### src/rtl/ssd_pkg.sv
// Shared types and seven-segment patterns ({g,f,e,d,c,b,a}, active-high)
// for the two-digit BCD display driver.
package ssd_pkg;

    typedef logic [3:0] bcd_t;
    typedef logic [6:0] seg_t;

    localparam bcd_t BCD_MAX = 4'd9;

    localparam seg_t SEG_0     = 7'h3F;
    localparam seg_t SEG_1     = 7'h06;
    localparam seg_t SEG_2     = 7'h5B;
    localparam seg_t SEG_3     = 7'h4F;
    localparam seg_t SEG_4     = 7'h66;
    localparam seg_t SEG_5     = 7'h6D;
    localparam seg_t SEG_6     = 7'h7D;
    localparam seg_t SEG_7     = 7'h07;
    localparam seg_t SEG_8     = 7'h7F;
    localparam seg_t SEG_9     = 7'h6F;
    localparam seg_t SEG_DASH  = 7'h40;
    localparam seg_t SEG_BLANK = 7'h00;

endpackage

### src/rtl/bcd_ssd_driver_if.sv
// Display-side signal bundle: ones digit in, segment/select/status out.
interface bcd_ssd_driver_if;
    import ssd_pkg::*;

    bcd_t bcd_in;
    seg_t seg;
    logic sel;
    bcd_t tens;
    logic roll;
    logic err;

    modport master (output bcd_in, input seg, input sel, input tens, input roll, input err);
    modport slave  (input bcd_in, output seg, output sel, output tens, output roll, output err);

endinterface

### src/rtl/bcd_to_seg.sv
// Combinational BCD to seven-segment decoder; codes 10-15 show a dash.
module bcd_to_seg
    import ssd_pkg::*;
(
    input  bcd_t bcd,
    output seg_t seg
);

    always_comb begin
        seg = SEG_DASH;
        case (bcd)
            4'd0: seg = SEG_0;
            4'd1: seg = SEG_1;
            4'd2: seg = SEG_2;
            4'd3: seg = SEG_3;
            4'd4: seg = SEG_4;
            4'd5: seg = SEG_5;
            4'd6: seg = SEG_6;
            4'd7: seg = SEG_7;
            4'd8: seg = SEG_8;
            4'd9: seg = SEG_9;
            default: seg = SEG_DASH;
        endcase
    end

endmodule

### src/rtl/bcd_ssd_driver.sv
// Two-digit multiplexed seven-segment driver: follows the ones digit from the
// decade counter, derives a tens digit from 9->0 roll-overs, flags bad codes.
module bcd_ssd_driver
    import ssd_pkg::*;
#(
    parameter int REFRESH_DIV = 100000,
    parameter bit BLANK_LZ    = 1'b1
)
(
    input  logic              clk,
    input  logic              rst_n,
    bcd_ssd_driver_if.slave   bus
);

    localparam int             CNT_W   = $clog2(REFRESH_DIV);
    localparam logic [CNT_W-1:0] CNT_MAX = CNT_W'(REFRESH_DIV - 1);

    bcd_t             ones_p0;
    bcd_t             prev_p1;
    logic [CNT_W-1:0] cnt;
    logic             sel_q;
    bcd_t             tens_q;
    logic             roll_q;
    logic             err_q;
    seg_t             seg_q;

    logic             wrap;
    logic             sel_nxt;
    logic             blank;
    bcd_t             digit;
    seg_t             digit_seg;

    assign wrap    = (prev_p1 == BCD_MAX) && (ones_p0 == 4'd0);

    // Mux on the next select value so seg and sel change on the same edge.
    assign sel_nxt = sel_q ^ (cnt == CNT_MAX);
    assign digit   = sel_nxt ? tens_q : ones_p0;
    assign blank   = sel_nxt && BLANK_LZ && (tens_q == 4'd0);

    bcd_to_seg u_dec (
        .bcd (digit),
        .seg (digit_seg)
    );

    always_ff @(posedge clk or negedge rst_n) begin
        if (!rst_n) begin
            ones_p0 <= 4'd0;
            prev_p1 <= 4'd0;
            cnt     <= '0;
            sel_q   <= 1'b0;
            tens_q  <= 4'd0;
            roll_q  <= 1'b0;
            err_q   <= 1'b0;
            seg_q   <= SEG_BLANK;
        end else begin
            ones_p0 <= bus.bcd_in;
            prev_p1 <= ones_p0;
            cnt     <= (cnt == CNT_MAX) ? '0 : cnt + CNT_W'(1);
            sel_q   <= sel_nxt;
            seg_q   <= blank ? SEG_BLANK : digit_seg;
            roll_q  <= 1'b0;
            if (wrap) begin
                if (tens_q == BCD_MAX) begin
                    tens_q <= 4'd0;
                    roll_q <= 1'b1;
                end else begin
                    tens_q <= tens_q + 4'd1;
                end
            end
            err_q   <= err_q | (ones_p0 > BCD_MAX);
        end
    end

    assign bus.seg  = seg_q;
    assign bus.sel  = sel_q;
    assign bus.tens = tens_q;
    assign bus.roll = roll_q;
    assign bus.err  = err_q;

endmodule

### src/flat_wrapper.sv
// flat-port wrapper written by rule: the top's interface ports become plain ports
module bcd_ssd_driver_flat import ssd_pkg::*;
#(
    parameter int REFRESH_DIV = 100000,
    parameter bit BLANK_LZ    = 1'b1
)
  (clk, rst_n, bus_bcd_in, bus_seg, bus_sel, bus_tens, bus_roll, bus_err);
  bcd_ssd_driver_if bus_i ();
  input  logic clk;
  input  logic rst_n;
  input wire logic [$bits(bus_i.bcd_in)-1:0] bus_bcd_in;
  output wire logic [$bits(bus_i.seg)-1:0] bus_seg;
  output wire logic [$bits(bus_i.sel)-1:0] bus_sel;
  output wire logic [$bits(bus_i.tens)-1:0] bus_tens;
  output wire logic [$bits(bus_i.roll)-1:0] bus_roll;
  output wire logic [$bits(bus_i.err)-1:0] bus_err;
  assign bus_i.bcd_in = bus_bcd_in;
  assign bus_seg = bus_i.seg;
  assign bus_sel = bus_i.sel;
  assign bus_tens = bus_i.tens;
  assign bus_roll = bus_i.roll;
  assign bus_err = bus_i.err;
  bcd_ssd_driver #(.REFRESH_DIV(REFRESH_DIV), .BLANK_LZ(BLANK_LZ)) u_core (.clk(clk), .rst_n(rst_n), .bus(bus_i));
endmodule
### config.mk
export PLATFORM = asap7
export DESIGN_NAME = bcd_ssd_driver_flat
export DESIGN_NICKNAME = d
export VERILOG_FILES = /design/src/rtl/ssd_pkg.sv /design/src/rtl/bcd_ssd_driver_if.sv /design/src/rtl/bcd_to_seg.sv /design/src/rtl/bcd_ssd_driver.sv /design/src/flat_wrapper.sv
export SDC_FILE = /design/constraint.sdc
export NUM_CORES = 1
export LEC_CHECK = 0
export BUFFER_PORTS_ARGS = -buffer_cell BUFx2_ASAP7_75t_R
export CAP_MARGIN = 10
export CORE_ASPECT_RATIO = 0.9
export CORE_MARGIN = 0.5
export CORE_UTILIZATION = 30
export CORNER = TC
export CTS_BUF_LIST = BUFx8_ASAP7_75t_R
export DETAILED_ROUTE_END_ITERATION = 7
export PLACE_DENSITY = 0.57
export SETUP_SLACK_MARGIN = 40.0
export SYNTH_ARGS = -nofsm -noshare
export SYNTH_HDL_FRONTEND = slang
export SYNTH_SLANG_ARGS = --single-unit
### constraint.sdc
# times in ps, capacitances in fF
create_clock -name clk -period 420 [get_ports clk]
set_input_delay 42 -clock clk [delete_from_list [all_inputs] [get_ports clk]]
set_output_delay 42 -clock clk [all_outputs]
set_load 10 [all_outputs]
==> results.json, run 1 <==
{
  "htree_levels": 2,
  "layout.area.seq_sq_um": 14.8,
  "max_freq_ghz": 2.71,
  "startpoint_type": "register",
  "cts.clk_slew.worst_paths_ps": 17,
  "hp-class": "input pin to register",
  "numCtsBuffers": 5,
  "whs_path_depth": 2,
  "slowest_delay_ps": 69,
  "avgSynthCellArea_sq_um": 0.150,
  "final_util_pct": 37.6,
  "layout_setup_ws_ps": 50.6,
  "yosys.cell_types.count": 21,
  "r2r_slack_ps": 51,
  "firstDrtPassIters": 2,
  "max-vdd-ir-drop_uv": 2370,
  "worst_hold_slack_ps": 11.3,
  "dr_wl_m3_um": 197,
  "cpLargestDelayFamily": "simple AND/OR/NAND/NOR gates",
  "hold_violations": 0,
  "synth_sequential_area_ratio_pct": 51.4,
  "arrival_ps": 400,
  "p_per_area_nw_per_um2": 5440,
  "min_period_over_period_pct": 88.0,
  "ys_ff_latch": 39,
  "r2r-start": "u_core.cnt[2]",
  "antenna_cells": 0,
  "drtIter0Drc": 43,
  "wl_um": 425,
  "fp-row-count": 34,
  "outcome": "completed",
  "cts-root-buf": "BUFx8",
  "worstHoldStart": "bus_bcd_in[2]",
  "fill_cells": 464,
  "reg2reg_depth": 7,
  "worst_pin_slew_ps": 168,
  "num_vias": 1811,
  "routed_via_density": 5.47,
  "die_y_um": 10.3,
  "cts_tree": "built",
  "cts_buffer_depth": 2,
  "coreArea_sq_um": 94.2,
  "power_w": 0.000193,
  "use_m4_pct": 1.59,
  "worstPathRequired_ps": 451,
  "use_m2_pct": 12.1,
  "worst-setup-path-type": "register to register",
  "setup_tns_ps": 0,
  "worstPathCellList": "OR5x1, OR3x1, OR4x1, OR4x1, OR3x1, XNOR2x2, NOR2x1",
  "yosys_warnings": 1,
  "dieWidth_um": 11.3,
  "min_period_ps": 369,
  "worst_slew_margin_rel_pct": 47.4,
  "area_growth_pct": 23.3,
  "slew_violations": 0,
  "dpl_worst_slack_ps": 36.0,
  "crit_path_max_fanout": 4,
  "ioPinCount": 20,
  "cp-end-kind": "register",
  "drc": 0,
  "layout-drive-gt1-share_pct": 30.8,
  "grt_pass1_wl_um": 745,
  "wl_m4_um": 24,
  "synth_area_sq_um": 28.7,
  "grt_start_max_net_pins": 40,
  "overflow": 0,
  "final_cell_mix": "39 x DFFASRHQNx1, 39 x TIEHIx1, 23 x INVx1, 23 x BUFx2, 20 x AND2x2",
  "holdPathEnd": "u_core.ones_p0[2]",
  "crit-reg2reg-capture": "u_core.cnt[15]",
  "setup_viol": 0,
  "initial_utilization_pct": 30.5,
  "gr-usage-all-layers_pct": 4.88,
  "ant_nets": 0,
  "die_area_sq_um": 116,
  "rsz0062_at_grt": "false",
  "multi_input_area_sq_um": 12.6,
  "grt_pass1_vias": 1745,
  "portBuffers": 19,
  "use_m3_pct": 8.96,
  "fin_nets": 268,
  "grt.busiest_layer": "M2",
  "clk_latency_ps": 48,
  "slowest_stage": "DFFASRHQNx1",
  "synthCells": 192,
  "clock_sinks": 39,
  "critical_path_buf_inv_count": 0,
  "avgRoutedWirePerCell_um": 1.28,
  "drv_cap": 0,
  "gp_congestion": 0.509,
  "wl_m2_um": 194,
  "finClkSkew_ps": 2.50,
  "power.leakage_nw": 25.7,
  "dp.final_hpwl_um": 307
}
[power by group]
part | internal (W) | switching (W)
sequential | 0.0000779 | 0.00000274
combinational | 0.00000946 | 0.0000189
clock | 0.0000436 | 0.0000398
total | 0.000131 | 0.0000615
[sequential cells by signal, summed over array words and instances (netlist names)]
name and cells:
u_core.prev_p1 4, u_core.bus.sel 1, u_core.bus.roll 1, u_core.bus.err 1, u_core.bus.tens 4, u_core.bus.seg 7
u_core.cnt 17, u_core.ones_p0 4
[cell families (layout without fill, tap and decap cells)]
kind of cell / Yosys count / after routing / share of synthesized area, %
AO/OA/AOI/OAI: 36 / 36 / 12.8
buffers and inverters: 28 / 61 / 4.77
XOR/XNOR: 13 / 13 / 7.26
flip-flops: 39 / 39 / 51.4
AND/OR/NAND/NOR: 75 / 75 / 23.6
other: 1 / 39 / 0.152
[worst max-delay path by stage]
| stage | startpoint | to | slack (ps) | depth (start not counted) |
|---|---|---|---|---|
| after floorplan | u_core.cnt[1] | u_core.cnt[15] | 43 | 7 |
| after global placement | u_core.cnt[2] | u_core.cnt[15] | 43 | 7 |
| after detailed placement | u_core.cnt[2] | u_core.cnt[15] | 36 | 7 |
| after CTS | u_core.cnt[4] | u_core.cnt[15] | 50 | 7 |
| after global routing | u_core.cnt[4] | u_core.cnt[15] | 42 | 7 |
| final | u_core.cnt[2] | u_core.cnt[15] | 51 | 7 |
[cell usage after synthesis, drive strengths merged]
| master | number | area share, % |
|---|---|---|
| AND2 | 20 | 6.1 |
| AND3 | 5 | 1.5 |
| AND4 | 8 | 2.8 |
| AO21 | 15 | 4.6 |
| AO32 | 1 | 0.41 |
| AOI21 | 2 | 0.81 |
| BUF | 5 | 1.3 |
| DFFASRHQN | 39 | 51 |
| INV | 23 | 3.5 |
| NAND2 | 17 | 5.2 |
| NOR2 | 9 | 2.7 |
| OA21 | 6 | 2.1 |
| OA211 | 2 | 0.81 |
| OAI21 | 10 | 4.1 |
| OR2 | 1 | 0.30 |
| OR3 | 9 | 2.7 |
| OR4 | 5 | 1.8 |
| OR5 | 1 | 0.41 |
| TIEHI | 1 | 0.15 |
| XNOR2 | 8 | 4.5 |
| XOR2 | 5 | 2.8 |
[metrics by stage]
| stage | std cells | area, sq um |
|---|---|---|
| detailed placement | 318 | 33.9 |
| finish | 331 | 35.4 |
| CTS | 331 | 35.4 |
| floorplan | 230 | 30.4 |
| global route | 331 | 35.4 |
| global placement | 318 | 33.9 |
[area by class of cell]
cell class	count	area share, %
clock buffers	5	2.47
clock inverters	3	0.658
inverters	23	2.84
multi-input cells	124	35.4
flip-flops and latches	39	41.7
well taps	68	5.60
tie cells	39	4.81
repair buffers	30	6.46
[timing repair]
item	in CTS	in global routing
hold buffers	4	0
setup buffers	1	0
endpoints found under the setup margin	2	4
endpoints found under the hold margin	4	0
gates resized for setup	0	1
pin swaps	3	1
[routing by layer]
metal | vias to the layer above | share of wire (%)
M3 | 58 | 46
M1 | 730 | -
M6 | 0 | 0
M2 | 1011 | 46
M4 | 12 | 5.6
M7 | - | 0
M5 | 0 | 1.9
Note: power is estimated with default switching activity, not from simulation.
==> run 2: changes to the inputs <==
Settings changed: GPL_TIMING_DRIVEN set to 0.
==> results.json, run 2 (same netlist as run 1, synthesis figures left out) <==
{
  "die_area_sq_um": 116,
  "dp.final_hpwl_um": 302,
  "r2r-start": "u_core.cnt[2]",
  "htree_levels": 2,
  "gr-usage-all-layers_pct": 4.79,
  "final_cell_mix": "39 x DFFASRHQNx1, 39 x TIEHIx1, 27 x BUFx2",
  "avgRoutedWirePerCell_um": 1.25,
  "power.internal_w": 0.000130,
  "dpl_worst_slack_ps": 16.8,
  "crit_path_max_fanout": 5,
  "firstDrtPassIters": 2,
  "die_y_um": 10.3,
  "whs_path_depth": 2,
  "dieWidth_um": 11.3,
  "portBuffers": 19,
  "max_freq_ghz": 2.69,
  "grt_pass1_vias": 1620,
  "startpoint_type": "register",
  "cts_buffer_depth": 2,
  "hp-class": "input pin to register",
  "grt_start_max_net_pins": 40,
  "gp_congestion": 0.487,
  "regMostFlops": "u_core.cnt",
  "combPwrFrac_pct": 15.2,
  "grt_pass1_wl_um": 726,
  "cp-end-kind": "register",
  "overflow": 0,
  "layout.area.seq_sq_um": 14.8,
  "layout_setup_ws_ps": 48.3,
  "outcome": "completed",
  "power_frac_clock_pct": 42.5,
  "clock_sinks": 39,
  "cts_tree": "built",
  "fill_cells": 489,
  "layout-drive-gt1-share_pct": 31.5,
  "ioPinCount": 20,
  "antenna_cells": 0,
  "worstHoldStart": "bus_bcd_in[3]",
  "worst_slew_margin_rel_pct": 42.4,
  "numCtsBuffers": 5,
  "finClkSkew_ps": 2.25,
  "wl_um": 420,
  "num_vias": 1815,
  "multi_input_area_sq_um": 12.6,
  "max-vdd-ir-drop_uv": 1800,
  "r2r_slack_ps": 48,
  "min_period_ps": 372,
  "power.leakage_nw": 26.2,
  "drtIter0Drc": 54,
  "drv_cap": 0,
  "hold_violations": 0,
  "worst-setup-path-type": "register to register",
  "fp-row-count": 34,
  "initial_utilization_pct": 30.5,
  "routed_via_density": 5.42,
  "power.share.sequential_pct": 42.4,
  "setup_viol": 0,
  "switching_power_w": 0.0000598,
  "reg2reg_depth": 7,
  "clk_latency_ps": 47,
  "rsz0062_at_grt": "false",
  "swShare_pct": 31.4,
  "setup_tns_ps": 0,
  "worst_pin_slew_ps": 184,
  "coreArea_sq_um": 94.2,
  "min_period_over_period_pct": 88.5,
  "area_growth_pct": 24.4,
  "largest_reg_flops": 17,
  "drc": 0,
  "cts-root-buf": "BUFx8",
  "fin_nets": 272,
  "crit-reg2reg-capture": "u_core.cnt[15]",
  "holdPathEnd": "u_core.ones_p0[3]",
  "ant_nets": 0,
  "worstPathRequired_ps": 450,
  "p_per_area_nw_per_um2": 5320,
  "arrival_ps": 401,
  "cts.clk_slew.worst_paths_ps": 16,
  "slew_violations": 0
}
[run 2: changes by cell type in the layout (fill, tap and decap cells not counted), sizes merged]
cell / delta
BUF: +4
[run 2: per-stage QoR]
step           cell area, sq um  total power (W)  instances  hold WS (ps)  util (%)
2_1_floorplan              30.4         0.000104        230          20.8         -
3_3_place_gp               33.8         0.000110        317          47.4      35.9
3_5_place_dp               33.8         0.000111        317          47.5      35.9
4_1_cts                    35.4         0.000192        332          10.7      37.6
5_1_grt                    35.8         0.000197        335          10.1      38.0
6_report                   35.8         0.000190        335          11.7      38.0
[run 2: cell type report]
| type | count | share of cell area [%] |
|---|---|---|
| buffer | 5 | 1.14 |
| clock buffer | 5 | 2.45 |
| multi-input combinational | 124 | 35.2 |
| sequential | 39 | 41.4 |
| timing repair buffer | 29 | 6.16 |
| clock inverter | 3 | 0.530 |
| tie | 39 | 4.77 |
| tap | 68 | 5.55 |
| inverter | 23 | 2.81 |
[run 2: worst max-delay path by stage]
stage                              endpoint  slack, ps     startpoint  depth (start not counted)
final                        u_core.cnt[15]         48  u_core.cnt[2]                          7
after global routing         u_core.cnt[15]         40  u_core.cnt[2]                          7
after CTS                 u_core.bus.seg[3]         42  u_core.cnt[4]                          9
after detailed placement  u_core.bus.seg[3]         17  u_core.cnt[1]                          9
after global placement    u_core.bus.seg[3]         16  u_core.cnt[1]                          9
after floorplan              u_core.cnt[15]         43  u_core.cnt[1]                          7
[run 2: critical path, stage by stage (launching register included)]
cell	delay, ps
DFFASRHQNx1	69
OR5x1	55
OR3x1	47
OR4x1	46
OR4x1	49
OR3x1	43
XNOR2x2	32
NOR2x1	10
[run 2: repair_timing]
action                                  CTS  global route
setup buffers                             3             3
gates resized for setup                   1             2
hold buffers                              4             0
endpoints found under the setup margin    8             6
pin swaps                                 3             1
endpoints found under the hold margin     4             0
[run 2: layer usage]
metal	vias to the layer above	wire, um	global-route usage (%)
M7	-	0	0
M6	0	0	0
M5	0	10	1.69
M4	14	24	1.59
M3	58	196	8.41
M2	1005	189	12.2
M1	738	-	-
[run 2: power groups by stage]
stage	Sequential, W	Clock (W)	Combinational, W
3_3_place_gp	0.0000823	0	0.0000281
4_1_cts	0.0000806	0.0000831	0.0000288
6_report	0.0000805	0.0000808	0.0000288
3_5_place_dp	0.0000824	0	0.0000282
2_1_floorplan	0.0000819	0	0.0000220
5_1_grt	0.0000807	0.0000861	0.0000301
